The PDK used here is ASAP7 with modified .lib files: the timing, capacitance and power values were changed, while the .lef, .gds and wire RC files are unchanged. All results below are for the modified .lib, and differ from what the original PDK gives.

`config.mk`:
```
export PLATFORM = asap7
export DESIGN_NAME = mem_access_unit
export DESIGN_NICKNAME = d
export VERILOG_FILES = /design/src/rtl/mem_pkg.sv /design/src/rtl/mem_lane_align.sv /design/src/rtl/mem_access_unit.sv
export SDC_FILE = /design/constraint.sdc
export NUM_CORES = 1
export LEC_CHECK = 0
export BC_NLDM_LIB_FILES = /design/modified/asap7sc7p5t_AO_RVT_FF_nldm_211120.lib /design/modified/asap7sc7p5t_INVBUF_RVT_FF_nldm_220122.lib /design/modified/asap7sc7p5t_OA_RVT_FF_nldm_211120.lib /design/modified/asap7sc7p5t_SIMPLE_RVT_FF_nldm_211120.lib /design/modified/asap7sc7p5t_SEQ_RVT_FF_nldm_220123.lib
export BUFFER_PORTS_ARGS = -buffer_cell BUFx2_ASAP7_75t_R
export CAP_MARGIN = 20
export CORE_MARGIN = 1.2
export CORE_UTILIZATION = 39
export CORNER = BC
export DETAILED_ROUTE_END_ITERATION = 10
export GPL_ROUTABILITY_DRIVEN = 1
export SYNTH_ARGS = -nofsm -noshare
export SYNTH_HDL_FRONTEND = slang
export SYNTH_HIERARCHICAL = 1
export SYNTH_MINIMUM_KEEP_SIZE = 0
export SYNTH_SLANG_ARGS = --single-unit
```
`constraint.sdc`:
```
# times in ps, capacitances in fF
create_clock -name clk -period 240 [get_ports clk]
set_clock_uncertainty 5 [all_clocks]
set_input_delay 36 -clock clk [delete_from_list [all_inputs] [get_ports clk]]
set_output_delay 36 -clock clk [all_outputs]
set_load 1 [all_outputs]
```
`src/rtl/mem_pkg.sv`:
```
//------------------------------------------------------------------------------
// Module   : mem_pkg
// Brief    : Shared width codes, FSM state encodings and byte-enable base masks
//            for the EX/MEM memory access unit.
// Revision : 1.0 - initial release
//------------------------------------------------------------------------------
`default_nettype none

package mem_pkg;

    localparam logic [1:0] MEM_B = 2'b00;
    localparam logic [1:0] MEM_H = 2'b01;
    localparam logic [1:0] MEM_W = 2'b10;

    localparam logic [1:0] c_ST_IDLE  = 2'd0;
    localparam logic [1:0] c_ST_BEAT0 = 2'd1;
    localparam logic [1:0] c_ST_BEAT1 = 2'd2;
    localparam logic [1:0] c_ST_RESP  = 2'd3;

    localparam logic [3:0] c_BE_BASE_B = 4'b0001;
    localparam logic [3:0] c_BE_BASE_H = 4'b0011;
    localparam logic [3:0] c_BE_BASE_W = 4'b1111;

    // Width code 2'b11 behaves as a word access.
    function automatic logic [3:0] be_base(input logic [1:0] width);
        case (width)
            MEM_B:   be_base = c_BE_BASE_B;
            MEM_H:   be_base = c_BE_BASE_H;
            default: be_base = c_BE_BASE_W;
        endcase
    endfunction

endpackage

`default_nettype wire

```
`src/rtl/mem_lane_align.sv`:
```
//------------------------------------------------------------------------------
// Module   : mem_lane_align
// Brief    : Combinational lane steering: beat0/beat1 byte enables and store
//            data, plus load extraction with sign/zero extension.
// Revision : 1.0 - initial release
//------------------------------------------------------------------------------
`default_nettype none

module mem_lane_align
    import mem_pkg::*;
(
    input  logic [1:0]  i_off,
    input  logic [1:0]  i_width,
    input  logic [31:0] i_wdata,
    output logic [3:0]  o_be0,
    output logic [3:0]  o_be1,
    output logic [31:0] o_wdata0,
    output logic [31:0] o_wdata1,
    input  logic [1:0]  i_ext_off,
    input  logic [1:0]  i_ext_width,
    input  logic        i_ext_sign,
    input  logic [31:0] i_lo,
    input  logic [31:0] i_hi,
    output logic [31:0] o_rdata
);

    logic [7:0]  w_be_wide;
    logic [63:0] w_wdata_wide;
    logic [31:0] w_word;

    // Shifting across a 2-word window yields beat1 as the spill-over half.
    assign w_be_wide    = {4'b0000, be_base(i_width)} << i_off;
    assign w_wdata_wide = {32'h0000_0000, i_wdata} << {i_off, 3'b000};

    assign o_be0    = w_be_wide[3:0];
    assign o_be1    = w_be_wide[7:4];
    assign o_wdata0 = w_wdata_wide[31:0];
    assign o_wdata1 = w_wdata_wide[63:32];

    assign w_word = 32'({i_hi, i_lo} >> {i_ext_off, 3'b000});

    always_comb begin
        o_rdata = w_word;
        case (i_ext_width)
            MEM_B:   o_rdata = {{24{i_ext_sign & w_word[7]}},  w_word[7:0]};
            MEM_H:   o_rdata = {{16{i_ext_sign & w_word[15]}}, w_word[15:0]};
            default: o_rdata = w_word;
        endcase
    end

endmodule

`default_nettype wire

```
`src/rtl/mem_access_unit.sv`:
```
//------------------------------------------------------------------------------
// Module   : mem_access_unit
// Brief    : EX/MEM consumer performing loads/stores over a req/ack word bus,
//            stalling the pipeline until done. Optional two-beat misaligned
//            accesses under macro MEM_MISALIGN_SPLIT_EN.
// Revision : 1.0 - initial release
//------------------------------------------------------------------------------
`default_nettype none

module mem_access_unit
    import mem_pkg::*;
#(
    parameter int unsigned ADDR_W   = 32,
    parameter int unsigned MAX_WAIT = 0
) (
    input  logic              clk,
    input  logic              rst,
    input  logic              valid_i,
    input  logic              mem_write_i,
    input  logic [1:0]        mem_width_i,
    input  logic              mem_sign_extend_i,
    input  logic [ADDR_W-1:0] addr_i,
    input  logic [31:0]       wdata_i,
    output logic              stall_o,
    output logic              done_o,
    output logic [31:0]       rdata_o,
    output logic              err_o,
    output logic              bus_req_o,
    output logic              bus_we_o,
    output logic [ADDR_W-1:0] bus_addr_o,
    output logic [3:0]        bus_be_o,
    output logic [31:0]       bus_wdata_o,
    input  logic              bus_ack_i,
    input  logic [31:0]       bus_rdata_i
);

    localparam int unsigned c_CNT_W = (MAX_WAIT < 2) ? 1 : $clog2(MAX_WAIT + 1);

    logic [1:0]        r_state;
    logic              r_bus_req;
    logic              r_bus_we;
    logic [ADDR_W-1:0] r_bus_addr;
    logic [3:0]        r_bus_be;
    logic [31:0]       r_bus_wdata;
    logic              r_done;
    logic              r_err;
    logic [31:0]       r_rdata;
    logic [c_CNT_W-1:0] r_cnt;
    logic [1:0]        r_off;
    logic [1:0]        r_width;
    logic              r_sign;
    logic              r_we;

    logic [3:0]        w_be0;
    logic [3:0]        w_be1;
    logic [31:0]       w_wdata0;
    logic [31:0]       w_wdata1;
    logic [31:0]       w_lo;
    logic [31:0]       w_hi;
    logic [31:0]       w_rdata_ext;
    logic [ADDR_W-1:0] w_addr0;
    logic              w_split;
    logic              w_timeout;
    logic              w_to_beat1;

    assign w_addr0 = {addr_i[ADDR_W-1:2], 2'b00};
    assign w_split = |w_be1;
    assign stall_o = valid_i && (r_state != c_ST_RESP);

    mem_lane_align u_align (
        .i_off       (addr_i[1:0]),
        .i_width     (mem_width_i),
        .i_wdata     (wdata_i),
        .o_be0       (w_be0),
        .o_be1       (w_be1),
        .o_wdata0    (w_wdata0),
        .o_wdata1    (w_wdata1),
        .i_ext_off   (r_off),
        .i_ext_width (r_width),
        .i_ext_sign  (r_sign),
        .i_lo        (w_lo),
        .i_hi        (w_hi),
        .o_rdata     (w_rdata_ext)
    );

    generate
        if (MAX_WAIT > 0) begin : g_timeout
            assign w_timeout = (r_cnt == c_CNT_W'(MAX_WAIT - 1));
        end else begin : g_no_timeout
            assign w_timeout = 1'b0;
        end
    endgenerate

`ifdef MEM_MISALIGN_SPLIT_EN
    logic        r_split;
    logic [31:0] r_lo;

    assign w_to_beat1 = (r_state == c_ST_BEAT0) && r_split && bus_ack_i;

    // The final beat of a split load supplies the upper word of the window.
    always_comb begin
        w_lo = bus_rdata_i;
        w_hi = 32'h0000_0000;
        if (r_state == c_ST_BEAT1) begin
            w_lo = r_lo;
            w_hi = bus_rdata_i;
        end
    end
`else
    logic w_unused_wdata1;

    assign w_unused_wdata1 = ^w_wdata1;
    assign w_to_beat1      = 1'b0;

    always_comb begin
        w_lo = bus_rdata_i;
        w_hi = 32'h0000_0000;
    end
`endif

    always_ff @(posedge clk) begin
        if (rst) begin
            r_state     <= c_ST_IDLE;
            r_bus_req   <= 1'b0;
            r_bus_we    <= 1'b0;
            r_bus_addr  <= '0;
            r_bus_be    <= 4'b0000;
            r_bus_wdata <= 32'h0000_0000;
            r_done      <= 1'b0;
            r_err       <= 1'b0;
            r_rdata     <= 32'h0000_0000;
            r_cnt       <= '0;
            r_off       <= 2'b00;
            r_width     <= MEM_B;
            r_sign      <= 1'b0;
            r_we        <= 1'b0;
`ifdef MEM_MISALIGN_SPLIT_EN
            r_split     <= 1'b0;
            r_lo        <= 32'h0000_0000;
`endif
        end else begin
            r_done <= 1'b0;
            r_err  <= 1'b0;
            case (r_state)
                c_ST_IDLE: begin
                    if (valid_i) begin
                        r_off   <= addr_i[1:0];
                        r_width <= mem_width_i;
                        r_sign  <= mem_sign_extend_i;
                        r_we    <= mem_write_i;
                        r_cnt   <= '0;
`ifdef MEM_MISALIGN_SPLIT_EN
                        r_split     <= w_split;
                        r_state     <= c_ST_BEAT0;
                        r_bus_req   <= 1'b1;
                        r_bus_we    <= mem_write_i;
                        r_bus_addr  <= w_addr0;
                        r_bus_be    <= w_be0;
                        r_bus_wdata <= w_wdata0;
`else
                        // Misaligned-across-word accesses are rejected without touching the bus.
                        if (w_split) begin
                            r_state <= c_ST_RESP;
                            r_done  <= 1'b1;
                            r_err   <= 1'b1;
                            r_rdata <= 32'h0000_0000;
                        end else begin
                            r_state     <= c_ST_BEAT0;
                            r_bus_req   <= 1'b1;
                            r_bus_we    <= mem_write_i;
                            r_bus_addr  <= w_addr0;
                            r_bus_be    <= w_be0;
                            r_bus_wdata <= w_wdata0;
                        end
`endif
                    end
                end
                c_ST_BEAT0, c_ST_BEAT1: begin
                    if (w_to_beat1) begin
                        r_cnt <= '0;
`ifdef MEM_MISALIGN_SPLIT_EN
                        r_lo        <= bus_rdata_i;
                        r_state     <= c_ST_BEAT1;
                        r_bus_addr  <= r_bus_addr + ADDR_W'(4);
                        r_bus_be    <= w_be1;
                        r_bus_wdata <= w_wdata1;
`endif
                    end else if (bus_ack_i) begin
                        r_cnt     <= '0;
                        r_state   <= c_ST_RESP;
                        r_bus_req <= 1'b0;
                        r_bus_we  <= 1'b0;
                        r_done    <= 1'b1;
                        r_rdata   <= r_we ? 32'h0000_0000 : w_rdata_ext;
                    end else if (w_timeout) begin
                        r_cnt     <= '0;
                        r_state   <= c_ST_RESP;
                        r_bus_req <= 1'b0;
                        r_bus_we  <= 1'b0;
                        r_done    <= 1'b1;
                        r_err     <= 1'b1;
                        r_rdata   <= 32'h0000_0000;
                    end else begin
                        r_cnt <= r_cnt + 1'b1;
                    end
                end
                c_ST_RESP: begin
                    r_state <= c_ST_IDLE;
                    r_rdata <= 32'h0000_0000;
                end
                default: begin
                    r_state   <= c_ST_IDLE;
                    r_bus_req <= 1'b0;
                end
            endcase
        end
    end

    assign done_o      = r_done;
    assign err_o       = r_err;
    assign rdata_o     = r_rdata;
    assign bus_req_o   = r_bus_req;
    assign bus_we_o    = r_bus_we;
    assign bus_addr_o  = r_bus_addr;
    assign bus_be_o    = r_bus_be;
    assign bus_wdata_o = r_bus_wdata;

endmodule

`default_nettype wire

```
`asap7_excerpts/config.mk`:
```
# Excerpt of asap7/config.mk
# The design's config.mk overrides what is set with ?=.
export DONT_USE_CELLS          = *x1p*_ASAP7* *xp*_ASAP7*
export DONT_USE_CELLS          += SDF* ICG*
export IO_PLACER_H             ?= M4
export IO_PLACER_V             ?= M5
export MIN_ROUTING_LAYER       ?= M2
export MIN_CLK_ROUTING_LAYER   ?= M4
export MAX_ROUTING_LAYER       ?= M7
```
`asap7_excerpts/tech.lef`:
```
# Excerpt of asap7/lef/asap7_tech_1x_201209.lef
LAYER M1
  TYPE ROUTING ;
  DIRECTION VERTICAL ;
  PITCH 0.036 ;
  WIDTH 0.018 ;
END M1
LAYER M2
  TYPE ROUTING ;
  DIRECTION HORIZONTAL ;
  WIDTH 0.018 ;
  PITCH 0.045 0.036 ;
END M2
LAYER M3
  TYPE ROUTING ;
  DIRECTION VERTICAL ;
  PITCH 0.036 ;
  WIDTH 0.018 ;
END M3
LAYER M4
  TYPE ROUTING ;
  DIRECTION HORIZONTAL ;
  PITCH 0.048 ;
  WIDTH 0.024 ;
END M4
LAYER M5
  TYPE ROUTING ;
  DIRECTION VERTICAL ;
  PITCH 0.048 ;
  WIDTH 0.024 ;
END M5
LAYER M6
  TYPE ROUTING ;
  DIRECTION HORIZONTAL ;
  PITCH 0.064 ;
  WIDTH 0.032 ;
END M6
LAYER M7
  TYPE ROUTING ;
  DIRECTION VERTICAL ;
  PITCH 0.064 ;
  WIDTH 0.032 ;
  TYPE ROUTING ;
  DIRECTION VERTICAL ;
END M7
# Excerpt of asap7/lef/asap7sc7p5t_28_R_1x_220121a.lef
SITE asap7sc7p5t
  CLASS CORE ;
  SIZE 0.054 BY 0.270 ;
END asap7sc7p5t
```
`asap7_excerpts/setRC.tcl`:
```
# Excerpt of asap7/setRC.tcl
# kohm/um and fF/um, for estimates until the routed wires are extracted.
set_layer_rc -layer M2 -resistance 4.62311E-02 -capacitance 1.84542E-01
set_layer_rc -layer M3 -resistance 3.63251E-02 -capacitance 1.53955E-01
set_layer_rc -layer M4 -resistance 2.03083E-02 -capacitance 1.89434E-01
set_layer_rc -layer M5 -resistance 1.93005E-02 -capacitance 1.71593E-01
set_layer_rc -layer M6 -resistance 1.18619E-02 -capacitance 1.76146E-01
set_layer_rc -layer M7 -resistance 1.25311E-02 -capacitance 1.47030E-01
set_wire_rc -signal -resistance 3.23151E-02 -capacitance 1.73323E-01
set_wire_rc -clock -resistance 5.13971E-02 -capacitance 1.44549E-01
```
`asap7_excerpts/modified/cells.lib`:
```
/* modified .lib: these are not the original PDK's values */
/* Excerpt of the modified library that the flow read. It holds, for a selection of cell families,
   the type with the most instances after synthesis (run 1). It also covers part of the worst setup
   path after synthesis (run 1). Delay tables are given for some arcs of that path, cut to the rows
   and columns near its slews and loads. Where several tables fit an arc's edges, the slowest sets
   its delay; tables that set no delay on this path are left out. The other tables are samples, cut
   to their first index points. Units and nominal conditions, the same in each file, are given once.
   Everything else is left out. */
/* /design/modified/asap7sc7p5t_AO_RVT_FF_nldm_211120.lib (modified) */
library (asap7sc7p5t_AO_RVT_FF_nldm_211120) {
  delay_model : table_lookup;
  capacitive_load_unit (1,ff);
  leakage_power_unit : "1pW";
  time_unit : "1ps";
  voltage_unit : "1V";
  nom_voltage : 0.77;
  lu_table_template (delay_template_7x7_x1) {
    variable_1 : input_net_transition;
    variable_2 : total_output_net_capacitance;
  }
  cell (AO21x1_ASAP7_75t_R) {
    area : 0.08748;
    leakage_power () {
      value : 47.5688;
    }
    pin (Y) {
      direction : output;
      function : "(A1 * A2) + (B)";
      timing () {
        related_pin : "A1";
        timing_sense : positive_unate;
        timing_type : combinational;
        cell_fall (delay_template_7x7_x1) {
          index_1 ("10, 20");
          index_2 ("0.72, 1.44, 2.88");
          values ( \
            "14.8046, 16.8564, 20.417", \
            "17.5083, 19.5769, 23.1442" \
          );
        }
      }
    }
    pin (A1) {
      direction : input;
      capacitance : 0.80601;
    }
    pin (A2) {
      direction : input;
      capacitance : 0.824425;
    }
    pin (B) {
      direction : input;
      capacitance : 0.824802;
    }
  }
}
/* /design/modified/asap7sc7p5t_INVBUF_RVT_FF_nldm_220122.lib (modified) */
library (asap7sc7p5t_INVBUF_RVT_FF_nldm_211120) {
  lu_table_template (delay_template_7x7_x1) {
    variable_1 : input_net_transition;
    variable_2 : total_output_net_capacitance;
  }
  cell (BUFx12f_ASAP7_75t_R) {
    area : 0.26244;
    pin (Y) {
      direction : output;
      function : "A";
      timing () {
        related_pin : "A";
        timing_sense : positive_unate;
        timing_type : combinational;
        cell_fall (delay_template_7x7_x1) {
          index_1 ("5, 10, 20");
          index_2 ("5.76, 11.52, 23.04");
          values ( \
            "11.5169, 13.159, 15.8987", \
            "13.0235, 14.6668, 17.4273", \
            "15.8528, 17.5088, 20.2857" \
          );
        }
      }
    }
    pin (A) {
      direction : input;
      capacitance : 2.75786;
    }
  }
  cell (BUFx2_ASAP7_75t_R) {
    area : 0.0729;
    leakage_power () {
      value : 49.5778;
    }
    pin (Y) {
      direction : output;
      function : "A";
    }
    pin (A) {
      direction : input;
      capacitance : 0.611665;
    }
  }
  cell (INVx1_ASAP7_75t_R) {
    area : 0.04374;
    leakage_power () {
      value : 28.0499;
    }
    pin (Y) {
      direction : output;
      function : "!A";
      timing () {
        related_pin : "A";
        timing_sense : negative_unate;
        timing_type : combinational;
        cell_rise (delay_template_7x7_x1) {
          index_1 ("5, 10");
          index_2 ("0.72, 1.44, 2.88");
          values ( \
            "6.8984, 9.52142, 14.6577", \
            "8.86151, 11.755, 16.8682" \
          );
        }
      }
    }
    pin (A) {
      direction : input;
      capacitance : 0.854645;
    }
  }
}
/* /design/modified/asap7sc7p5t_OA_RVT_FF_nldm_211120.lib (modified) */
library (asap7sc7p5t_OA_RVT_FF_nldm_211120) {
  lu_table_template (delay_template_7x7_x1) {
    variable_1 : input_net_transition;
    variable_2 : total_output_net_capacitance;
  }
  power_lut_template (power_template_7x7_x1) {
    variable_1 : input_transition_time;
    variable_2 : total_output_net_capacitance;
  }
  cell (OA211x2_ASAP7_75t_R) {
    area : 0.11664;
    leakage_power () {
      value : 121.956;
    }
    pin (Y) {
      direction : output;
      function : "(A1 * B * C) + (A2 * B * C)";
      timing () {
        related_pin : "B";
        timing_sense : positive_unate;
        timing_type : combinational;
        when : "(A1 * !A2 * C)";
        cell_rise (delay_template_7x7_x1) {
          index_1 ("5, 10, 20, 40");
          index_2 ("1.44, 2.88");
          values ( \
            "24.3821, 27.888", \
            "25.6257, 29.1305", \
            "28.2306, 31.736", \
            "32.3062, 35.8415" \
          );
        }
      }
      internal_power () {
        related_pin : "C";
        when : "(!A1 * A2 * B)";
        rise_power (power_template_7x7_x1) {
          index_1 ("5, 10, 20");
          index_2 ("1.44, 2.88");
          values ( \
            "0.246708, 0.253158", \
            "0.244421, 0.250652", \
            "0.241581, 0.246845" \
          );
        }
      }
    }
    pin (A1) {
      direction : input;
      capacitance : 0.514108;
    }
    pin (A2) {
      direction : input;
      capacitance : 0.541898;
    }
    pin (B) {
      direction : input;
      capacitance : 0.415166;
    }
    pin (C) {
      direction : input;
      capacitance : 0.424898;
    }
  }
}
/* /design/modified/asap7sc7p5t_SIMPLE_RVT_FF_nldm_211120.lib (modified) */
library (asap7sc7p5t_SIMPLE_RVT_FF_nldm_250407) {
  lu_table_template (delay_template_7x7) {
    variable_1 : input_net_transition;
    variable_2 : total_output_net_capacitance;
  }
  power_lut_template (power_template_7x7) {
    variable_1 : input_transition_time;
    variable_2 : total_output_net_capacitance;
  }
  cell (AND2x2_ASAP7_75t_R) {
    area : 0.08748;
    cell_leakage_power : 97.7868;
    leakage_power () {
      value : 97.7868;
    }
    pin (Y) {
      direction : output;
      function : "(A * B)";
      timing () {
        related_pin : "A";
        timing_sense : positive_unate;
        timing_type : combinational;
        cell_rise (delay_template_7x7) {
          index_1 ("5, 10");
          index_2 ("1.44, 2.88, 5.76");
          values ( \
            "16.419, 19.2304, 24.0801", \
            "17.5149, 20.3236, 25.167" \
          );
        }
      }
    }
    pin (A) {
      direction : input;
      capacitance : 0.610769;
    }
    pin (B) {
      direction : input;
      capacitance : 0.623172;
    }
  }
  cell (MAJx2_ASAP7_75t_R) {
    area : 0.13122;
    cell_leakage_power : 135.031;
    leakage_power () {
      value : 135.031;
    }
    pin (Y) {
      direction : output;
      function : "(A * B) + (A * C) + (B * C)";
      timing () {
        related_pin : "A";
        timing_sense : positive_unate;
        timing_type : combinational;
        cell_rise (delay_template_7x7) {
          index_1 ("5, 10");
          index_2 ("1.44, 2.88, 5.76");
          values ( \
            "16.5783, 19.1432, 23.531", \
            "18.0192, 20.5801, 24.9572" \
          );
        }
      }
    }
    pin (A) {
      direction : input;
      capacitance : 0.772304;
    }
    pin (B) {
      direction : input;
      capacitance : 1.46332;
    }
    pin (C) {
      direction : input;
      capacitance : 1.26016;
    }
  }
  cell (NAND2x1_ASAP7_75t_R) {
    area : 0.08748;
    cell_leakage_power : 64.2601;
    leakage_power () {
      value : 64.2601;
    }
    pin (Y) {
      direction : output;
      function : "(!A) + (!B)";
      timing () {
        related_pin : "B";
        timing_sense : negative_unate;
        timing_type : combinational;
        cell_rise (delay_template_7x7) {
          index_1 ("10, 20");
          index_2 ("0.72, 1.44");
          values ( \
            "7.2576, 9.22224", \
            "9.34297, 11.9412" \
          );
        }
      }
      internal_power () {
        related_pin : "B";
        rise_power (power_template_7x7) {
          index_1 ("5, 10, 20");
          index_2 ("0.72, 1.44");
          values ( \
            "0.33151, 0.362447", \
            "0.302356, 0.329198", \
            "0.29205, 0.308108" \
          );
        }
      }
    }
    pin (A) {
      direction : input;
      capacitance : 1.18688;
    }
    pin (B) {
      direction : input;
      capacitance : 1.1886;
    }
  }
  cell (NOR2x1_ASAP7_75t_R) {
    area : 0.08748;
    cell_leakage_power : 31.1936;
    leakage_power () {
      value : 31.1936;
    }
    pin (Y) {
      direction : output;
      function : "(!A * !B)";
      timing () {
        related_pin : "A";
        timing_sense : negative_unate;
        timing_type : combinational;
        cell_rise (delay_template_7x7) {
          index_1 ("5, 10");
          index_2 ("0.72, 1.44, 2.88");
          values ( \
            "8.71783, 11.145, 15.8923", \
            "10.2837, 12.7884, 17.5594" \
          );
        }
      }
    }
    pin (A) {
      direction : input;
      capacitance : 0.980496;
    }
    pin (B) {
      direction : input;
      capacitance : 0.993771;
    }
  }
  cell (OR3x1_ASAP7_75t_R) {
    area : 0.08748;
    cell_leakage_power : 40.0437;
    leakage_power () {
      value : 40.0437;
    }
    pin (Y) {
      direction : output;
      function : "(A) + (B) + (C)";
    }
    pin (A) {
      direction : input;
      capacitance : 0.562178;
    }
    pin (B) {
      direction : input;
      capacitance : 0.527341;
    }
    pin (C) {
      direction : input;
      capacitance : 0.55579;
    }
  }
  cell (OR4x1_ASAP7_75t_R) {
    area : 0.10206;
    pin (Y) {
      direction : output;
      function : "(A) + (B) + (C) + (D)";
      timing () {
        related_pin : "C";
        timing_sense : positive_unate;
        timing_type : combinational;
        cell_fall (delay_template_7x7) {
          index_1 ("5, 10");
          index_2 ("2.88, 5.76");
          values ( \
            "30.6419, 38.0871", \
            "31.4742, 38.9211" \
          );
        }
      }
    }
    pin (A) {
      direction : input;
      capacitance : 0.56496;
    }
    pin (B) {
      direction : input;
      capacitance : 0.527735;
    }
    pin (C) {
      direction : input;
      capacitance : 0.526607;
    }
    pin (D) {
      direction : input;
      capacitance : 0.542181;
    }
  }
  cell (TIELOx1_ASAP7_75t_R) {
    area : 0.04374;
    cell_leakage_power : 0.872046;
    leakage_power () {
      value : 0.872046;
    }
    pin (L) {
      direction : output;
      function : "0";
    }
  }
  cell (XOR2x2_ASAP7_75t_R) {
    area : 0.16038;
    cell_leakage_power : 126.176;
    leakage_power () {
      value : 126.176;
    }
    pin (Y) {
      direction : output;
      function : "(A * !B) + (!A * B)";
      timing () {
        related_pin : "A";
        timing_sense : non_unate;
        timing_type : combinational;
        cell_rise (delay_template_7x7) {
          index_1 ("5, 10");
          index_2 ("1.44, 2.88");
          values ( \
            "23.7056, 26.3587", \
            "25.2114, 27.8687" \
          );
        }
      }
    }
    pin (A) {
      direction : input;
      capacitance : 1.1452;
    }
    pin (B) {
      direction : input;
      capacitance : 1.244;
    }
  }
}
/* /design/modified/asap7sc7p5t_SEQ_RVT_FF_nldm_220123.lib (modified) */
library (asap7sc7p5t_SEQ_RVT_FF_nldm_220123) {
  lu_table_template (delay_template_7x7) {
    variable_1 : input_net_transition;
    variable_2 : total_output_net_capacitance;
  }
  power_lut_template (passive_power_template_7x1) {
    variable_1 : input_transition_time;
  }
  cell (DFFHQNx1_ASAP7_75t_R) {
    area : 0.2916;
    leakage_power () {
      value : 94.9397;
    }
    pin (QN) {
      direction : output;
      function : "IQN";
      timing () {
        related_pin : "CLK";
        timing_sense : non_unate;
        timing_type : rising_edge;
        cell_rise (delay_template_7x7) {
          index_1 ("5, 10");
          index_2 ("0.72, 1.44");
          values ( \
            "40.5059, 44.5034", \
            "42.3934, 46.3432" \
          );
        }
      }
    }
    pin (CLK) {
      direction : input;
      capacitance : 0.485469;
      internal_power () {
        when : "(!D * !QN)";
        fall_power (passive_power_template_7x1) {
          index_1 ("5, 10");
          values ( \
            "0.540154, 0.535794" \
          );
        }
      }
    }
    pin (D) {
      direction : input;
      capacitance : 0.577855;
    }
    ff (IQN,IQNN) {
      clocked_on : "CLK";
      next_state : "!D";
    }
  }
}
```
Results with the modified .lib:
# Use of the excerpt's cells after synthesis (run 1)
# synth_cells_by_type
cell_type,count,area_um2
OA211x2,144,16.796
INVx1,144,6.299
DFFHQNx1,110,32.076
NAND2x1,107,9.360
AND2x2,80,6.998
BUFx2,64,4.666
AO21x1,50,4.374
OR3x1,24,2.100
OR4x1,4,0.408
NOR2x1,4,0.350
MAJx2,2,0.262
TIELOx1,2,0.087
BUFx12f,1,0.262
XOR2x2,1,0.160
other types (20),214,23.649
total,951,107.848

# Worst setup path after synthesis (run 1), arc by arc
# Ideal clock, no wire load.
# synth_launch
path_kind,input to register
port_arrival_ps,36.0
# synth_path_arcs
cell_type,pins,edge_in_out,input_slew_ps,fanout,load_cap_fF,cell_delay_ps
BUFx2,A -> Y,fall -> fall,0.0,10,6.01,17.0
BUFx2,A -> Y,fall -> fall,16.8,10,5.54,21.5
BUFx2,A -> Y,fall -> fall,15.9,10,5.88,21.6
AO21x1,A1 -> Y,fall -> fall,16.6,1,0.53,16.0
OR4x1,C -> Y,fall -> fall,6.1,5,4.22,34.3
OR2x2,B -> Y,fall -> fall,25.4,1,1.41,20.6
BUFx6f,A -> Y,fall -> fall,7.8,6,6.30,13.6
BUFx12f,A -> Y,fall -> fall,8.2,10,9.48,13.6
BUFx6f,A -> Y,fall -> fall,7.8,10,11.89,16.1
NAND2x1,B -> Y,fall -> rise,12.7,1,0.42,6.9
OA211x2,B -> Y,rise -> rise,11.2,1,0.58,23.8
# synth_path_end
t_arrival_ps,241.2
required_time_ps,216.6
slack_ps,-24.6

Results with the modified .lib:
==> impl_metrics.tcl, run 1 <==
set metrics [dict create \
    drt_iter0_drc 228 \
    firstDrtPassIters 4 \
    floorplan.initialDensity_pct 40.04 \
    wl_mm 2.706 \
    drv_cap 0 \
    grt_max_degree 67 \
    finalCritPeriodShare_pct 101.3 \
    p_leak_nw 69.57 \
    final_core_util_pct 50.27 \
    cts.clk_slew.worst_paths_ps 26 \
    worstPathMaxFanout 8 \
    start_kind "flip-flop" \
    fin_nets 1285 \
    grt_pass1_vias 7650 \
    fin_cells 1304 \
    crit_path_end_kind "flip-flop" \
    syn_area_per_cell_sq_um 0.1146 \
    clk_latency_ps 50 \
    die_area_sq_um 348.8 \
    clockRootBuffer "BUFx4" \
    cts.path.max_buffers 2 \
    route.vias.total 8683 \
    drive_gt1_share_pct 53.88 \
    cts_tree "done" \
    required_ps 275 \
    die_y_microns 18.68 \
    finalHoldViolations 0 \
    synthCells 902 \
    worst_ep_arrival_time_ps 278 \
    dp_cells 1235 \
    wl_m3_mm 1.279 \
    setup-violations-final 16 \
    maxSlewHeadroom_pct 71.33 \
    cts_num_sinks 110 \
    dr_wl_m4_microns 263 \
    track_usage_pct 8.882 \
    viasPerCell 6.659 \
    ys_warn_count 33 \
    ant_nets 0 \
    hold_path.class "input port to flip-flop" \
    m2Wirelength_mm 1.079 \
    wl_per_cell_microns 2.075 \
    chipWidth_microns 18.68 \
    fmax_mhz 4115 \
    io_pins 209 \
    path_class "flip-flop to flip-flop" \
    power_density_nw_per_um2 13010 \
    placementRows 59 \
    place_congestion 0.5651 \
    ir_drop_v 0.006241 \
    syn2layout_area_growth_pct 25.54 \
    cts_buffers 9 \
    worst_slack_ps -3.021 \
    numPortBuffers 206 \
    hpwl_mm 1.949 \
    h-tree-depth 3 \
    rsz0062_at_grt "yes" \
    coreArea_sq_um 258.1 \
    fin_crit_ps 243.0 \
    overflow 0 \
    grt_pass1_wl_mm 4.003 \
    status "finished, violations left" \
    drv_slew 0 \
    synth_area_sq_um 103.3 \
    antenna_cells 0 \
    worst_pin_slew_ps 91.75 \
    drc 0 \
    violations "negative setup slack" \
]
[cell type report]
class,count,area [sq um]
Inverter,148,6.619
Clock buffer,10,1.356
Timing Repair Buffer,309,25.14
Multi-Input combinational cell,559,57.85
Tie cell,44,1.925
Fill cell,1430,128.3
Tap cell,118,3.441
Sequential cell,110,32.08
Clock inverter,6,1.312
[path summary, 6_finish.rpt]
path | from | endpoint | slack, ps | cells past startpoint
min | mem_write_i | r_we$_SDFFE_PP0P_ | 3 | 2
max | r_off[0]$_SDFFE_PP0P_ | rdata_o[15]$_SDFFE_PP0P_ | -3 | 7
min reg2reg | bus_we_o$_SDFFE_PP0P_ | bus_we_o$_SDFFE_PP0P_ | 51 | 2
max reg2reg | r_off[0]$_SDFFE_PP0P_ | rdata_o[15]$_SDFFE_PP0P_ | -3 | 7
[worst max-delay path, cell delays in order, from the launching register on]
cell      delay [ps]
DFFHQNx1          52
INVx2             24
OA211x2           45
OR5x1             31
BUFx6f            18
OAI21x1           10
OA211x2           24
OA21x2            19
[per-layer routing]
metal  vias to the layer above  part of all wire (%)  global-route usage, %
M3                         491                    47                  17.34
M4                         107                   9.7                  2.634
M5                           0                   3.1                  2.166
M2                        4553                    40                  21.18
M7                           -                     0                      0
M1                        3532                     -                      -
M6                           0                     0                      0
[through the flow]
step                area (sq um)  setup TNS, ps  hold WS [ps]  total power [mW]  worst slack [ps]
detailed placement         122.0         -164.5         43.70             1.233            -8.660
CTS                        127.2        -0.2330         1.309             1.664           -0.2330
global placement           122.0         -146.2         43.80             1.233            -7.856
finish                     129.7         -24.42         3.389             1.688            -3.021
floorplan                  105.2         -38.42         25.44             1.105            -1.923
global route               129.7         -203.2        0.1772             1.744            -9.683
[placed cells by master (no fill, tap or decap), types with 2 or more instances in the layout]
| master | n |
|---|---|
| AND2x4 | 3 |
| BUFx4 | 11 |
| AO22x1 | 8 |
| DFFHQNx1 | 110 |
| MAJx2 | 2 |
| INVx2 | 8 |
| AOI21x1 | 8 |
| OA211x2 | 144 |
| NAND2x1 | 104 |
| BUFx6f | 18 |
| NAND2x2 | 10 |
| AO32x2 | 2 |
| OR4x1 | 4 |
| OR2x2 | 15 |
| OA21x2 | 62 |
| INVx1 | 139 |
| NOR2x1 | 4 |
| AND2x2 | 62 |
| OR3x1 | 24 |
| TIELOx1 | 44 |
| CKINVDCx6p67 | 2 |
| AO211x2 | 2 |
| BUFx2 | 238 |
| OAI21x1 | 2 |
| BUFx3 | 47 |
| AND3x1 | 37 |
| BUFx12f | 2 |
| INVx5 | 2 |
| AO21x1 | 42 |
| AOI211x1 | 16 |
[sequential cells by signal (all words and copies together), names as in the netlist]
signal / flops
done_o: 1
bus_req_o: 1
bus_addr_o: 30
r_width: 2
rdata_o: 32
r_state: 2
bus_be_o: 4
bus_we_o: 1
r_off: 2
err_o: 1
r_sign: 1
bus_wdata_o: 32
r_we: 1
[power by group]
group	total [mW]	switching [mW]	leakage, nW	internal [mW]
Sequential	0.579	0.0234	11.4	0.556
Clock	0.432	0.283	1.13	0.148
Combinational	0.677	0.342	57.1	0.335
Total	1.69	0.649	69.6	1.04
[timing repair]
| item | CTS | global route |
|---|---|---|
| pin swaps | 3 | 74 |
| hold buffers | 32 | 0 |
| endpoints found under the setup margin | 23 | 31 |
| cloned | 1 | 3 |
| setup buffers | 1 | 16 |
| hold endpoints to repair | 32 | 0 |
| resized for setup | 1 | 12 |
No activity file was read; power rests on OpenSTA's default activity.
==> inputs of run 2 (changes only) <==
--- a/config.mk
+++ b/config.mk
@@ -13,6 +13,7 @@
 export CORNER = BC
 export DETAILED_ROUTE_END_ITERATION = 10
 export GPL_ROUTABILITY_DRIVEN = 1
+export PLACE_DENSITY = 0.76
 export SYNTH_ARGS = -nofsm -noshare
 export SYNTH_HDL_FRONTEND = slang
 export SYNTH_HIERARCHICAL = 1
Results with the modified .lib:
==> run 2 against run 1 <==
Effect of this change:
- the run still ends with negative setup slack unresolved
- final cell count is 1.5% lower
- largest cell class unchanged
- via count hardly changed
- non-clock buffer count is 19 lower
- critical path type unchanged
- global-route usage is 0.20 points lower
==> impl_metrics.tcl, run 2 (synthesis gave the netlist of run 1 again) <==
set metrics [dict create \
    io_pins 209 \
    setup-violations-final 11 \
    violations "negative setup slack" \
    syn2layout_area_growth_pct 23.01 \
    path_class "flip-flop to flip-flop" \
    numPortBuffers 206 \
    worst_slack_ps -6.511 \
    die_y_microns 18.68 \
    reg2reg_setup_slack_ps -7 \
    cts_buffers 9 \
    cts_num_sinks 110 \
    num-fill-cells 1287 \
    worst_ep_arrival_time_ps 284 \
    drv_cap 0 \
    finalInstanceArea_sq_um 127.1 \
    multi_input_area_sq_um 57.61 \
    overflow 0 \
    power_density_nw_per_um2 12910 \
    worstPathMaxFanout 43 \
    fin_crit_ps 246.5 \
    viasPerCell 6.752 \
    drv_slew 0 \
    route.vias.total 8676 \
    required_ps 277 \
    rsz0062_at_grt "yes" \
    drt_iter0_drc 204 \
    regToRegStartpoint "r_off[0]$_SDFFE_PP0P_" \
    finalHoldViolations 0 \
    ir_drop_v 0.005595 \
    firstDrtPassIters 3 \
    r2r_end "rdata_o[12]$_SDFFE_PP0P_" \
    crit_path_end_kind "flip-flop" \
    drc 0 \
    mostFrequentLayoutCells "BUFx2, OA211x2, INVx1" \
    clockRootBuffer "BUFx4" \
    grt_pass1_vias 7914 \
    ant_nets 0 \
    cts_tree "done" \
    dpl_cell_area_sq_um 121.7 \
    cts.path.max_buffers 2 \
    worst_pin_slew_ps 84.10 \
    clk_latency_ps 49 \
    h-tree-depth 3 \
    hp-start "mem_write_i" \
    fin_nets 1266 \
    finalSetupTns_ps -32.19 \
    track_usage_pct 8.684 \
    hpwl_mm 1.962 \
    maxSlewHeadroom_pct 73.72 \
    status "finished, violations left" \
    grt_pass1_wl_mm 3.956 \
    grt_max_degree 44 \
    coreArea_sq_um 258.1 \
    rr_worst_depth 7 \
    final_core_util_pct 49.25 \
    holdPathStages 2 \
    hold_end "r_we$_SDFFE_PP0P_" \
    wl_per_cell_microns 2.008 \
    die_area_sq_um 348.8 \
    hold_path.class "input port to flip-flop" \
    power.total_mw 1.641 \
    wl_mm 2.580 \
    fmax_mhz 4057 \
    seq_area_sq_um 32.09 \
    fin_hold_ws_ps 4.450 \
    p_leak_nw 67.91 \
    place_congestion 0.5382 \
    antenna_cells 0 \
    floorplan.initialDensity_pct 40.04 \
    placementRows 59 \
    final_common_cell "BUFx2" \
    finalCritPeriodShare_pct 102.7 \
    start_kind "flip-flop" \
    cts.clk_slew.worst_paths_ps 26 \
    chipWidth_microns 18.68 \
    drive_gt1_share_pct 52.87 \
]
==> run 2: report_power, final <==
group / total (mW) / internal [mW] / switching, mW / leakage, nW
registers: 0.582 / 0.556 / 0.0259 / 11.4
clock network: 0.411 / 0.115 / 0.296 / 1.06
logic: 0.648 / 0.316 / 0.332 / 55.5
total: 1.64 / 0.987 / 0.654 / 67.9
==> run 2: final cells by class <==
class / count / share of cell area (%)
repair buffers: 290 / 18.12
clock inverters: 7 / 1.147
tie cells: 44 / 1.514
clock buffers: 9 / 0.7226
well taps: 118 / 2.707
flip-flops and latches: 110 / 25.25
inverters: 148 / 5.219
multi-input cells: 559 / 45.32
==> run 2: per-layer routing <==
metal / global-route usage (%) / vias to the layer above / wire length (microns)
M1: - / 3494 / -
M3: 16.57 / 523 / 1185
M6: 0 / 0 / 0
M2: 20.84 / 4572 / 1018
M4: 2.983 / 87 / 297
M7: 0 / - / 0
M5: 2.049 / 0 / 78
==> run 2: worst max path at each step <==
stage	start	endpoint	slack [ps]
5_1_grt	r_off[1]$_SDFFE_PP0P_	rdata_o[14]$_SDFFE_PP0P_	-5
2_1_floorplan	addr_i[0]	bus_be_o[2]$_SDFFE_PP0P_	-2
6_report	r_off[0]$_SDFFE_PP0P_	rdata_o[12]$_SDFFE_PP0P_	-7
3_3_place_gp	r_off[1]$_SDFFE_PP0P_	rdata_o[12]$_SDFFE_PP0P_	-4
3_5_place_dp	r_off[1]$_SDFFE_PP0P_	rdata_o[11]$_SDFFE_PP0P_	-5
4_1_cts	r_off[1]$_SDFFE_PP0P_	rdata_o[11]$_SDFFE_PP0P_	1
==> run 2: critical path, stage by stage, from the launching register on <==
cell	delay, ps
DFFHQNx1	52
INVx2	18
BUFx6f	22
OA211x2	50
OR3x1	25
NAND2x2	9
OA211x2	24
OA21x2	19
==> run 2: what timing repair did <==
action	CTS	global route
setup endpoints to repair	4	23
setup buffers	0	5
gates resized for setup	1	6
hold buffers	32	0
hold endpoints to repair	32	0
cloned	0	1
pin swaps	0	6
==> run 2: metrics by stage <==
stage                     worst slack, ps  instances
final                              -6.511       1285
after CTS                           1.083       1279
after global routing               -4.619       1285
after floorplan                    -1.923        944
after global placement             -4.099       1231
after detailed placement           -4.773       1231
==> inputs of run 3 (changes only) <==
--- a/config.mk
+++ b/config.mk
@@ -5,6 +5,7 @@
 export SDC_FILE = /design/constraint.sdc
 export NUM_CORES = 1
 export LEC_CHECK = 0
+export ABC_AREA = 1
 export BC_NLDM_LIB_FILES = /design/modified/asap7sc7p5t_AO_RVT_FF_nldm_211120.lib /design/modified/asap7sc7p5t_INVBUF_RVT_FF_nldm_220122.lib /design/modified/asap7sc7p5t_OA_RVT_FF_nldm_211120.lib /design/modified/asap7sc7p5t_SIMPLE_RVT_FF_nldm_211120.lib /design/modified/asap7sc7p5t_SEQ_RVT_FF_nldm_220123.lib
 export BUFFER_PORTS_ARGS = -buffer_cell BUFx2_ASAP7_75t_R
 export CAP_MARGIN = 20
@@ -13,7 +14,7 @@
 export CORNER = BC
 export DETAILED_ROUTE_END_ITERATION = 10
 export GPL_ROUTABILITY_DRIVEN = 1
-export PLACE_DENSITY = 0.76
+export PLACE_DENSITY = 0.75
 export SYNTH_ARGS = -nofsm -noshare
 export SYNTH_HDL_FRONTEND = slang
 export SYNTH_HIERARCHICAL = 1
Results with the modified .lib:
==> run 3 against run 2 <==
Effect of this change:
- setup slack gained 2.8 ps
- routed wire length increased by 9.0%
- flip-flop and latch count did not move
- sequential share of layout area fell by 3.8 points
- sequential power shrank 1%
- global-route usage fell by 0.26 points
- non-clock buffer count increased by 33
- first-iteration DRC count shrank 6.9%
- highest routed layer unchanged
- the flow still finishes with violations (negative setup slack)
- die area grew 16%
- worst hold slack better by 3.6 ps
==> impl_metrics.tcl, run 3 <==
set metrics [dict create \
    cpPeakStageDelay_ps 50 \
    worst_slack_ps -3.721 \
    ys_warn_count 33 \
    power.share.switching_pct 45.96 \
    cp_slowest_cell "DFFHQNx1" \
    mostFrequentLayoutCells "BUFx2, INVx1, AOI21x1" \
    worst_ep_arrival_time_ps 284 \
    cts.path.max_buffers 2 \
    route.vias.total 9603 \
    antenna_cells 0 \
    drv_cap 0 \
    p_leak_nw 71.66 \
    fin_cells 1490 \
    floorplan.initialDensity_pct 39.66 \
    clk_latency_ps 49 \
    grt_pass1_wl_mm 4.497 \
    fin_nets 1460 \
    path_buf_inv 3 \
    h-tree-depth 3 \
    status "finished, violations left" \
    start_kind "flip-flop" \
    cpLargestDelayFamily "compound AO/OA/AOI/OAI gates" \
    coreArea_sq_um 309.9 \
    hpwl_mm 2.196 \
    synth_area_sq_um 122.9 \
    rsz0062_at_grt "yes" \
    grt_max_degree 68 \
    path_cells "INVx2 > INVx5 > BUFx6f > OA211x2 > AO21x1 > NAND2x1 > NOR2x1 > NAND2x2 > AOI21x1" \
    power_density_nw_per_um2 13610 \
    syn_area_per_cell_sq_um 0.1135 \
    track_usage_pct 8.426 \
    drv_slew 0 \
    sequentialPowerShare_pct 28.2 \
    fmax_mhz 4103 \
    worstPathMaxFanout 30 \
    ant_nets 0 \
    finalHoldViolations 0 \
    final_common_cell "BUFx2" \
    p_clk_share_pct 20.8 \
    seq_area_sq_um 32.11 \
    cts.clk_slew.worst_paths_ps 22 \
    path_class "flip-flop to flip-flop" \
    drt_iter0_drc 190 \
    multi_input_area_sq_um 74.43 \
    drive_gt1_share_pct 37.13 \
    cts_buffers 9 \
    die_y_microns 20.15 \
    chipWidth_microns 20.15 \
    num-fill-cells 1596 \
    firstDrtPassIters 4 \
    io_pins 209 \
    p_sw_mw 0.9353 \
    viasPerCell 6.445 \
    numPortBuffers 206 \
    place_congestion 0.5420 \
    ir_drop_v 0.004158 \
    die_area_sq_um 406.1 \
    cts_tree "done" \
    pwr-share-comb_pct 50.9 \
    wl_mm 2.812 \
    violations "negative setup slack" \
    setup-violations-final 11 \
    power.internal_mw 1.100 \
    clockRootBuffer "BUFx4" \
    finalCritPeriodShare_pct 101.6 \
    grt_pass1_vias 9001 \
    synthCells 1083 \
    placementRows 65 \
    cts_num_sinks 110 \
    maxSlewHeadroom_pct 60.01 \
    overflow 0 \
    pre_cts_slack_ps -2.819 \
    hold_path.class "input port to flip-flop" \
    crit_path_end_kind "flip-flop" \
    wl_per_cell_microns 1.887 \
    worst_pin_slew_ps 128.0 \
    fin_crit_ps 243.7 \
    drc 0 \
    syn2layout_area_growth_pct 21.66 \
    dp_cells 1436 \
    required_ps 280 \
]
[run 3: cell count changes in the layout (fill, tap and decap cells not counted), sizes merged, moves of 8 or more]
cell / delta
AND3: -27
AO21: +37
AOI21: +124
AOI211: -15
BUF: +36
INV: +39
NAND3: +38
NOR2: +47
OA21: -40
OA211: -136
OAI21: +82
OR2: -8
OR3: -24
OR4: +62
[run 3: power by group through the flow]
stage | sequential (mW) | combinational [mW] | clock, mW
after global routing | 0.576 | 1.09 | 0.447
after global placement | 0.595 | 1.01 | 0
after detailed placement | 0.595 | 1.02 | 0
final | 0.574 | 1.04 | 0.424
after CTS | 0.574 | 1.04 | 0.429
after floorplan | 0.591 | 0.858 | 0
[run 3: final timing paths]
kind	from	endpoint	slack [ps]	depth (start not counted)
setup / recovery	r_off[0]$_SDFFE_PP0P_	rdata_o[1]$_SDFFE_PP0P_	-4	9
hold / removal	bus_ack_i	bus_req_o$_SDFFE_PP0P_	8	4
setup reg to reg	r_off[0]$_SDFFE_PP0P_	rdata_o[1]$_SDFFE_PP0P_	-4	9
hold reg to reg	bus_req_o$_SDFFE_PP0P_	bus_req_o$_SDFFE_PP0P_	40	1
[run 3: cell type report]
class	instances	share of cell area (%)
clock buffer	12	1.219
clock inverter	3	0.1853
inverter	188	5.626
multi-input combinational	681	49.78
sequential	110	21.47
tap	130	2.535
tie	43	1.258
timing repair buffer	323	17.93
[run 3: worst register-to-register path, delay by kind of cell, from the launching register on]
family	cells	stage delay, ps
AO/OA/AOI/OAI	3	81
buffers and inverters	3	62
flip-flops	1	50
AND/OR/NAND/NOR	3	43
[run 3: metal layers]
layer	wire, microns	track usage (%)	part of all wire (%)
M2	1054	18.89	37
M3	1350	16.77	48
M4	243	2.366	8.6
M5	163	2.999	5.8
M6	0	0	0
M7	0	0	0
[run 3: repair_timing]
item,in CTS,in global routing
pin swaps,5,14
hold buffers,32,1
endpoints found under the hold margin,31,1
cloned,0,0
setup buffers,4,3
endpoints found under the setup margin,16,58
gates resized for setup,5,8
[run 3: per-stage QoR]
| step | TNS (ps) | area [sq um] | total power, mW | hold WS (ps) | utilization (%) |
|---|---|---|---|---|---|
| final | -16.48 | 149.5 | 2.035 | 8.056 | 48.25 |
| after global routing | -146.5 | 149.5 | 2.108 | 6.192 | 48.25 |
| after CTS | 0 | 149.0 | 2.041 | 1.057 | 48.08 |
| after detailed placement | -11.60 | 143.9 | 1.612 | 39.62 | 46.44 |
| after global placement | -1.472 | 143.9 | 1.606 | 38.72 | 46.44 |
| after floorplan | -143.4 | 125.1 | 1.449 | 37.54 | - |
